[src/rtl/regfile_pkg.sv]
`default_nettype none
// ============================================================================
// Module      : regfile_pkg
// Description : Shared register-file widths and writeback request types.
// Revision    : 1.0 - initial release
// ============================================================================
package regfile_pkg;

    localparam int REG_AW = 5;
    localparam int NREG   = 32;
    localparam int XLEN   = 32;

    typedef logic [REG_AW-1:0] reg_idx_t;

    typedef struct packed {
        reg_idx_t          rd;
        logic [XLEN-1:0]   data;
    } wb_req_t;

endpackage
`default_nettype wire

[src/rtl/rr_arbiter.sv]
`default_nettype none
// ============================================================================
// Module      : rr_arbiter
// Description : Combinational round-robin grant search starting at ptr_i.
// Revision    : 1.0 - initial release
// ============================================================================
module rr_arbiter #(
    parameter int N = 3
) (
    input  logic [N-1:0] req_i,
    input  logic [2:0]   ptr_i,
    output logic [N-1:0] gnt_o,
    output logic [2:0]   gnt_idx_o
);

    localparam int IW = (N > 1) ? $clog2(N) : 1;

    logic [3:0] idx;
    logic       found;

    // ptr_i is always below N, so one wrap subtraction is sufficient.
    always_comb begin
        gnt_o     = '0;
        gnt_idx_o = '0;
        found     = 1'b0;
        idx       = '0;
        for (int k = 0; k < N; k++) begin
            idx = {1'b0, ptr_i} + 4'(k);
            if (idx >= 4'(N)) begin
                idx = idx - 4'(N);
            end
            if (!found && req_i[idx[IW-1:0]]) begin
                found                = 1'b1;
                gnt_o[idx[IW-1:0]]   = 1'b1;
                gnt_idx_o            = idx[2:0];
            end
        end
    end

endmodule
`default_nettype wire

[src/rtl/regfile_wb_sched.sv]
`default_nettype none
// ============================================================================
// Module      : regfile_wb_sched
// Description : Round-robin writeback scheduler and pending-register scoreboard.
// Revision    : 1.0 - initial release
// ============================================================================
module regfile_wb_sched #(
    parameter int NREQ = 3,
    parameter int XLEN = 32
) (
    input  logic                 clk,
    input  logic                 rst_n,
    input  logic [NREQ-1:0]      req_valid_i,
    output logic [NREQ-1:0]      req_ready_o,
    input  logic [NREQ*5-1:0]    req_rd_i,
    input  logic [NREQ*XLEN-1:0] req_data_i,
    output logic                 we_o,
    output logic [4:0]           rw_o,
    output logic [XLEN-1:0]      busw_o,
    input  logic                 issue_valid_i,
    input  logic [4:0]           issue_rd_i,
    output logic                 issue_stall_o,
    input  logic [4:0]           ra_i,
    input  logic [4:0]           rb_i,
    output logic                 hz_a_o,
    output logic                 hz_b_o,
    output logic [31:0]          pending_o
);

    import regfile_pkg::*;

    logic [2:0]      ptr_q, ptr_d;
    logic            we_q, we_d;
    reg_idx_t        rw_q, rw_d;
    logic [XLEN-1:0] busw_q, busw_d;
    logic [NREG-1:0] pending_q, pending_d;

    logic [NREQ-1:0] gnt;
    logic [2:0]      gnt_idx;
    logic            gnt_any;
    reg_idx_t        gnt_rd;
    logic [XLEN-1:0] gnt_data;
    logic            issue_acc;

    rr_arbiter #(.N(NREQ)) u_arb (
        .req_i     (req_valid_i),
        .ptr_i     (ptr_q),
        .gnt_o     (gnt),
        .gnt_idx_o (gnt_idx)
    );

    assign gnt_any  = |gnt;
    assign gnt_rd   = req_rd_i[REG_AW*int'(gnt_idx) +: REG_AW];
    assign gnt_data = req_data_i[XLEN*int'(gnt_idx) +: XLEN];

    // A write landing on issue_rd this cycle frees it, so the new owner may issue.
    assign issue_stall_o = issue_valid_i && (issue_rd_i != '0) && pending_q[issue_rd_i]
                           && !(we_q && (rw_q == issue_rd_i));
    assign issue_acc     = issue_valid_i && !issue_stall_o;

    always_comb begin
        ptr_d  = ptr_q;
        we_d   = 1'b0;
        rw_d   = rw_q;
        busw_d = busw_q;
        if (gnt_any) begin
            ptr_d  = (int'(gnt_idx) == NREQ-1) ? 3'd0 : gnt_idx + 3'd1;
            we_d   = (gnt_rd != '0);
            rw_d   = gnt_rd;
            busw_d = gnt_data;
        end

        pending_d = pending_q;
        if (we_q) begin
            pending_d[rw_q] = 1'b0;
        end
        if (issue_acc) begin
            pending_d[issue_rd_i] = 1'b1;
        end
        pending_d[0] = 1'b0;
    end

    always_ff @(posedge clk or negedge rst_n) begin
        if (!rst_n) begin
            ptr_q     <= '0;
            we_q      <= 1'b0;
            rw_q      <= '0;
            busw_q    <= '0;
            pending_q <= '0;
        end else begin
            ptr_q     <= ptr_d;
            we_q      <= we_d;
            rw_q      <= rw_d;
            busw_q    <= busw_d;
            pending_q <= pending_d;
        end
    end

    assign req_ready_o = gnt;
    assign we_o        = we_q;
    assign rw_o        = rw_q;
    assign busw_o      = busw_q;
    assign pending_o   = pending_q;
    assign hz_a_o      = pending_q[ra_i];
    assign hz_b_o      = pending_q[rb_i];

endmodule
`default_nettype wire

[config.mk]
export PLATFORM = ihp-sg13g2
export DESIGN_NAME = regfile_wb_sched
export DESIGN_NICKNAME = d
export VERILOG_FILES = /design/src/rtl/regfile_pkg.sv /design/src/rtl/rr_arbiter.sv /design/src/rtl/regfile_wb_sched.sv
export SDC_FILE = /design/constraint.sdc
export NUM_CORES = 1
export LEC_CHECK = 0
export BUFFER_PORTS_ARGS = -buffer_cell sg13g2_buf_2
export CORE_MARGIN = 22
export CORE_UTILIZATION = 40
export CTS_CLUSTER_DIAMETER = 150
export DETAILED_ROUTE_END_ITERATION = 10
export GPL_ROUTABILITY_DRIVEN = 0
export MAX_ROUTING_LAYER = Metal4
export PLACE_DENSITY = 0.67
export SLEW_MARGIN = 10
export SYNTH_ARGS = -nofsm -noshare
export SYNTH_HDL_FRONTEND = slang
export SYNTH_SLANG_ARGS = --single-unit
[constraint.sdc]
create_clock -name clk -period 2.13 [get_ports clk]
set_clock_uncertainty 0.2 [all_clocks]
set_input_delay 0.426 -clock clk [delete_from_list [all_inputs] [get_ports clk]]
set_output_delay 0.426 -clock clk [all_outputs]
set_load 0.1 [all_outputs]
==> flow_summary.toml, run 1 <==
[floorplan]
start_util = 0.410
rows = 38
core_sq_mm = 0.0210
ioPinCount = 208
die_area_sq_mm = 0.0364
die_h_um = 191
tap_cells = 0
die_w_um = 191

[power]
vdd_drop_max_mv = 9.08
p_per_area_mw_per_mm2 = 811
leakage_nw = 670

[grt]
grt_overflow = 0
grt_util_all_layers = 0.122
busiest_layer = "Metal2"
first_global_vias = 5114
grt_antenna_before_repair = 0
use_metal2 = 0.221
grt_use_metal4 = 0.00234
grt_pass1_wl_mm = 36.3
gr-usage-metal3 = 0.139
grt_start_max_net_pins = 17

[status]
outcome = "complete, but fails checks"
violations = "max-fanout violations"

[timing]
period_share = 0.961
slew_headroom = 0.843
setup_slack_ns = 0.0835
setup_viol = 0
hold_viol_final = 0
drv_slew = 0
tightest_slew_ns = 0.394
fmax_mhz = 489
rsz0062_at_grt = "false"
finalCriticalPeriod_ns = 2.05
drv_fanout = 1

[clock_tree]
cts_inserted_buffers = 17
cts_tree = "built"
clkTransAtPathRegs_ns = 0.03
clk_path_buf_depth = 2
insertion_delay_ns = 0.29
cts_num_sinks = 72
cts_root_buffer = "buf_8"
h-tree-depth = 4

[min_path]
hold_path_class = "reg -> reg"
hold_path_startpoint = "busw_o[6]"

[synth]
synthesis.nets = 662
ys_warn_count = 1
avgSynthCellArea_sq_um = 16.3
syn_area_sq_mm = 0.00862
syn_inst = 530
ys_seq_area_frac = 0.409
ys_seq_elements = 72
synth_cell_type_count = 31

[placed_design]
place_ws_ns = 0.00263
io_buffers = 206
dp.cells = 761
place_hpwl_mm = 20.3

[finish]
final_common_cell = "buf_2"
fill_cells = 1166
register_area_sq_mm = 0.00353
area_growth_pct = 35.8
diodes = 0
drive_above_1_share = 0.336
layout_common_cells = "buf_2 (213), o21ai_1 (110), dfrbpq_1 (72)"
multi_input_area_sq_mm = 0.00455
fin_nets = 915
stdcell_count = 789

[routing]
drc = 0
via_count = 4866
routed_via_density = 6.17
drtPass1Iterations = 4
ant_nets = 0
metal3_length_mm = 11.0
wire_per_inst_um = 30.9
metal4_wirelength_um = 941
drt_iter0_drc = 341
drt-total-wl_mm = 24.3
wl_metal2_mm = 12.4

[critical_path]
cp-startpoint = "issue_rd_i[0]"
cp_max_fo = 8
criticalPathCategory = "in -> out"
worstSetupStartpointType = "primary input"
crit_arrival_ns = 1.42
worstPathRequired_ns = 1.50
cp-end-kind = "output pin"
r2r-start = "ptr_q[1]"

[flow_run]
drv_cap = 0
-- state kept, by name, indices dropped and copies added, names as in the netlist --
register / count
we_o: 1
busw_o: 32
pending_o: 31
ptr_q: 3
rw_o: 5
-- final timing paths --
check	slack [ns]	end	depth (start not counted)
min reg2reg	0.08	busw_o[6]	2
min in group asynchronous	0.18	busw_o[5]	1
max in group asynchronous	1.03	pending_o[20]	3
max reg2reg	0.24	busw_o[10]	10
min	0.08	busw_o[6]	2
max	0.08	issue_stall_o	9
-- report_power, final --
group	total (mW)	internal (mW)	switching [mW]
Sequential	3.17	2.72	0.453
Clock	1.60	1.13	0.462
Combinational	4.72	1.28	3.44
Total	9.49	5.14	4.36
-- area by class of cell --
type                            instances  area share
Inverter                               16     0.00883
Timing Repair Buffer                  291       0.233
Clock inverter                          8     0.00372
Clock buffer                           17      0.0640
Sequential cell                        72       0.301
Tie cell                                1    0.000620
Multi-Input combinational cell        384       0.389
-- worst max-delay path: stages --
cell     delay [ns]
buf_2          0.10
buf_8          0.11
mux4_1         0.23
inv_1          0.06
o21ai_1        0.06
or4_1          0.21
nand4_1        0.08
inv_2          0.06
buf_16         0.09
-- metrics by stage --
stage	TNS [ns]	util	instance area [sq um]	hold WS (ns)	power (mW)
final	0	0.557	11700	0.0822	9.49
after global routing	0	0.557	11700	0.104	9.87
after CTS	0	0.555	11700	0.0865	9.53
after detailed placement	0	0.518	10900	0.0783	7.90
after global placement	0	0.518	10900	0.0749	7.85
after floorplan	-15.94	-	8910	0.147	6.76
-- cell families after synthesis --
kind of cell / share of synthesized area
AND/OR/NAND/NOR: 0.167
buffers and inverters: 0.0859
XOR/XNOR: 0.00842
other: 0.000842
AO/OA/AOI/OAI: 0.195
multiplexers: 0.134
flip-flops: 0.409
-- layer usage --
layer,vias to the layer above,part of all wire
Metal5,-,0
Metal4,0,0.039
Metal3,157,0.45
Metal2,2236,0.51
Metal1,2473,-
-- repair_timing --
action	in CTS	in global routing
hold buffers	0	0
setup buffers	0	3
setup endpoints to repair	0	2
gates resized for setup	0	2
-- synthesized netlist by cell type --
cell type | instances | area share
inv_8 | 1 | 0.0021
nand3b_1 | 7 | 0.010
nand2b_1 | 12 | 0.013
nor3_1 | 2 | 0.0021
mux2_1 | 11 | 0.023
nand3_1 | 8 | 0.0084
buf_8 | 7 | 0.019
nor4_1 | 21 | 0.027
a21o_1 | 21 | 0.031
nand2_2 | 1 | 0.0013
inv_1 | 15 | 0.0095
tielo | 1 | 0.00084
dfrbpq_1 | 72 | 0.41
or2_1 | 3 | 0.0032
o21ai_1 | 110 | 0.12
nor2b_1 | 10 | 0.011
buf_1 | 21 | 0.018
buf_2 | 18 | 0.019
a22oi_1 | 2 | 0.0025
mux4_1 | 25 | 0.11
buf_4 | 11 | 0.019
or4_1 | 1 | 0.0017
nand4_1 | 3 | 0.0038
and2_1 | 3 | 0.0032
xnor2_1 | 1 | 0.0017
a21oi_2 | 1 | 0.0017
nand2_1 | 54 | 0.045
a221oi_1 | 5 | 0.0084
nor2_1 | 45 | 0.038
xor2_1 | 4 | 0.0067
a21oi_1 | 34 | 0.036
No activity file was read; power rests on OpenSTA's default activity.
==> inputs of run 2 (changes only) <==
--- a/config.mk
+++ b/config.mk
@@ -13,7 +13,9 @@
 export GPL_ROUTABILITY_DRIVEN = 0
 export MAX_ROUTING_LAYER = Metal4
 export PLACE_DENSITY = 0.67
+export SETUP_SLACK_MARGIN = 0.02
 export SLEW_MARGIN = 10
 export SYNTH_ARGS = -nofsm -noshare
 export SYNTH_HDL_FRONTEND = slang
+export SYNTH_HIERARCHICAL = 1
 export SYNTH_SLANG_ARGS = --single-unit
==> flow_summary.toml, run 2 <==
[timing]
finalCriticalPeriod_ns = 2.04
drv_slew = 0
setup_slack_ns = 0.0855
slew_headroom = 0.832
hold_viol_final = 0
drv_fanout = 1
setup_viol = 0
tightest_slew_ns = 0.421
period_share = 0.960
fmax_mhz = 489
rsz0062_at_grt = "true"

[grt]
grt_overflow = 0
first_global_vias = 5144
grt_antenna_before_repair = 0
grt_util_all_layers = 0.123
use_metal2 = 0.199
grt_use_metal4 = 0.000982
busiest_layer = "Metal2"
grt_pass1_wl_mm = 36.3
grt_start_max_net_pins = 17
gr-usage-metal3 = 0.158

[routing]
drt_iter0_drc = 242
ant_nets = 0
wire_per_inst_um = 31.4
drt-total-wl_mm = 24.4
wl_metal2_mm = 11.2
metal3_length_mm = 12.3
via_count = 4904
metal4_wirelength_um = 855
routed_via_density = 6.30
drtPass1Iterations = 4
drc = 0

[clock_tree]
cts_inserted_buffers = 17
clk_path_buf_depth = 2
cts_root_buffer = "buf_8"
clkTransAtPathRegs_ns = 0.03
cts_tree = "built"
h-tree-depth = 4
cts_num_sinks = 72
insertion_delay_ns = 0.29
hold_buffers = 0

[critical_path]
worstSetupStartpointType = "primary input"
worst_path_max_delay_cell = "a221oi_1"
crit_chain = "buf_16, mux2_2, nand3_1, nand4_1, a221oi_1, nand4_1, and2_2, buf_16"
cp_max_fo = 8
crit_arrival_ns = 1.42
cp-end-kind = "output pin"
worstPathRequired_ns = 1.50
criticalPathCategory = "in -> out"
slowest_delay_ns = 0.20

[synth]
syn_area_sq_mm = 0.00870
synth_common_cells = "o21ai_1 (101), dfrbpq_1 (72), nand2_1 (51)"
synthesis.nets = 636
post-synth-top-area-cell = "dfrbpq_1"
avgSynthCellArea_sq_um = 17.3
ys_seq_area_frac = 0.406
synth_most_common_cell = "o21ai_1"
synth_cell_type_count = 35
synth_top_area_frac = 0.406
syn_inst = 504
synth_area_leaders = "dfrbpq_1 (41%), o21ai_1 (11%), mux2_1 (9.8%)"
ys_warn_count = 4
ys.flop_type = "dfrbpq_1"
ys_seq_elements = 72

[status]
outcome = "complete, but fails checks"
violations = "max-fanout violations"

[finish]
fill_cells = 1165
area_growth_pct = 34.5
diodes = 0
post-route-util = 0.553
stdcell_count = 778
drive_above_1_share = 0.337
largest_register_ffs = 32
fin_nets = 904
layout_common_cells = "buf_2 (211), o21ai_1 (101), buf_1 (83)"
final_common_cell = "buf_2"

[power]
vdd_drop_max_mv = 6.33
p_per_area_mw_per_mm2 = 832
leakage_nw = 681

[floorplan]
die_h_um = 191
tap_cells = 0
core_sq_mm = 0.0212
ioPinCount = 208
start_util = 0.411
die_area_sq_mm = 0.0367
die_w_um = 191
rows = 38

[placed_design]
dp.cells = 738
place_ws_ns = -0.0292
place_hpwl_mm = 20.4
io_buffers = 206

[flow_run]
drv_cap = 0

[min_path]
hold_path_class = "reg -> reg"
==> run 2: changes by cell type after synthesis, moves of 6 or more <==
cell,before,now
a21oi_1,34,7
nor2_1,45,14
mux2_1,11,47
buf_2,18,9
buf_4,11,1
inv_1,15,7
a21o_1,21,2
a22oi_1,2,40
nor4_1,21,2
mux4_1,25,19
buf_1,21,35
o21ai_1,110,101
mux2_2,0,9
==> run 2: power breakdown <==
group	switching [mW]	internal (mW)	total [mW]
combinational	3.56	1.42	4.98
sequential	0.421	2.74	3.16
clock	0.455	1.13	1.59
==> run 2: path summary, 6_finish.rpt <==
kind | cells past startpoint | start | slack (ns) | to
setup reg to reg | 10 | ptr_q[1] | 0.25 | busw_o[23]
min in group asynchronous | 1 | rst_n | 0.18 | busw_o[18]
hold reg to reg | 2 | busw_o[6] | 0.08 | busw_o[6]
max in group asynchronous | 3 | rst_n | 0.99 | pending_o[8]
hold / removal | 2 | busw_o[6] | 0.08 | busw_o[6]
setup / recovery | 8 | issue_rd_i[1] | 0.09 | issue_stall_o
==> run 2: cell type report <==
cell class | instances | area (sq um) | share of cell area
repair buffers | 301 | 2740 | 0.234
clock inverters | 8 | 43.5 | 0.00372
flip-flops and latches | 72 | 3540 | 0.303
clock buffers | 17 | 749 | 0.0641
multi-input cells | 372 | 4580 | 0.392
tie cells | 1 | 7.26 | 0.000620
inverters | 7 | 38.1 | 0.00326
==> run 2: timing repair <==
item / CTS / global route
setup endpoints to repair: 1 / 4
setup buffers: 0 / 15
gates resized for setup: 3 / 12
pin swaps: 1 / 3
==> run 2: cell families (layout without fill, tap and decap cells) <==
kind of cell | Yosys count | in the layout | synth area share
XOR/XNOR | 6 | 6 | 0.0100
buffers and inverters | 59 | 333 | 0.0687
flip-flops | 72 | 72 | 0.406
other | 1 | 1 | 0.000835
multiplexers | 75 | 75 | 0.202
AND/OR/NAND/NOR | 132 | 132 | 0.132
AO/OA/AOI/OAI | 159 | 159 | 0.181
==> run 2: stage by stage <==
stage / total power, mW / area (sq um) / hold WS [ns] / setup TNS, ns
2_1_floorplan: 7.06 / 8880 / 0.0821 / -15.64
3_3_place_gp: 8.02 / 10700 / 0.0724 / -0.0283
3_5_place_dp: 8.09 / 10700 / 0.0784 / -0.0292
4_1_cts: 9.70 / 11500 / 0.0861 / 0
5_1_grt: 10.2 / 11700 / 0.101 / -0.0168
6_report: 9.73 / 11700 / 0.0813 / 0
==> run 2: layer usage <==
metal,share of wire,vias to the layer above
Metal1,-,2475
Metal5,0,-
Metal4,0.035,0
Metal3,0.51,152
Metal2,0.46,2277
==> run 2: worst max-delay path: cells and delay by family <==
family | cells | cell delay, ns
AO/OA/AOI/OAI | 1 | 0.20
multiplexers | 1 | 0.17
AND/OR/NAND/NOR | 4 | 0.46
buffers and inverters | 2 | 0.16
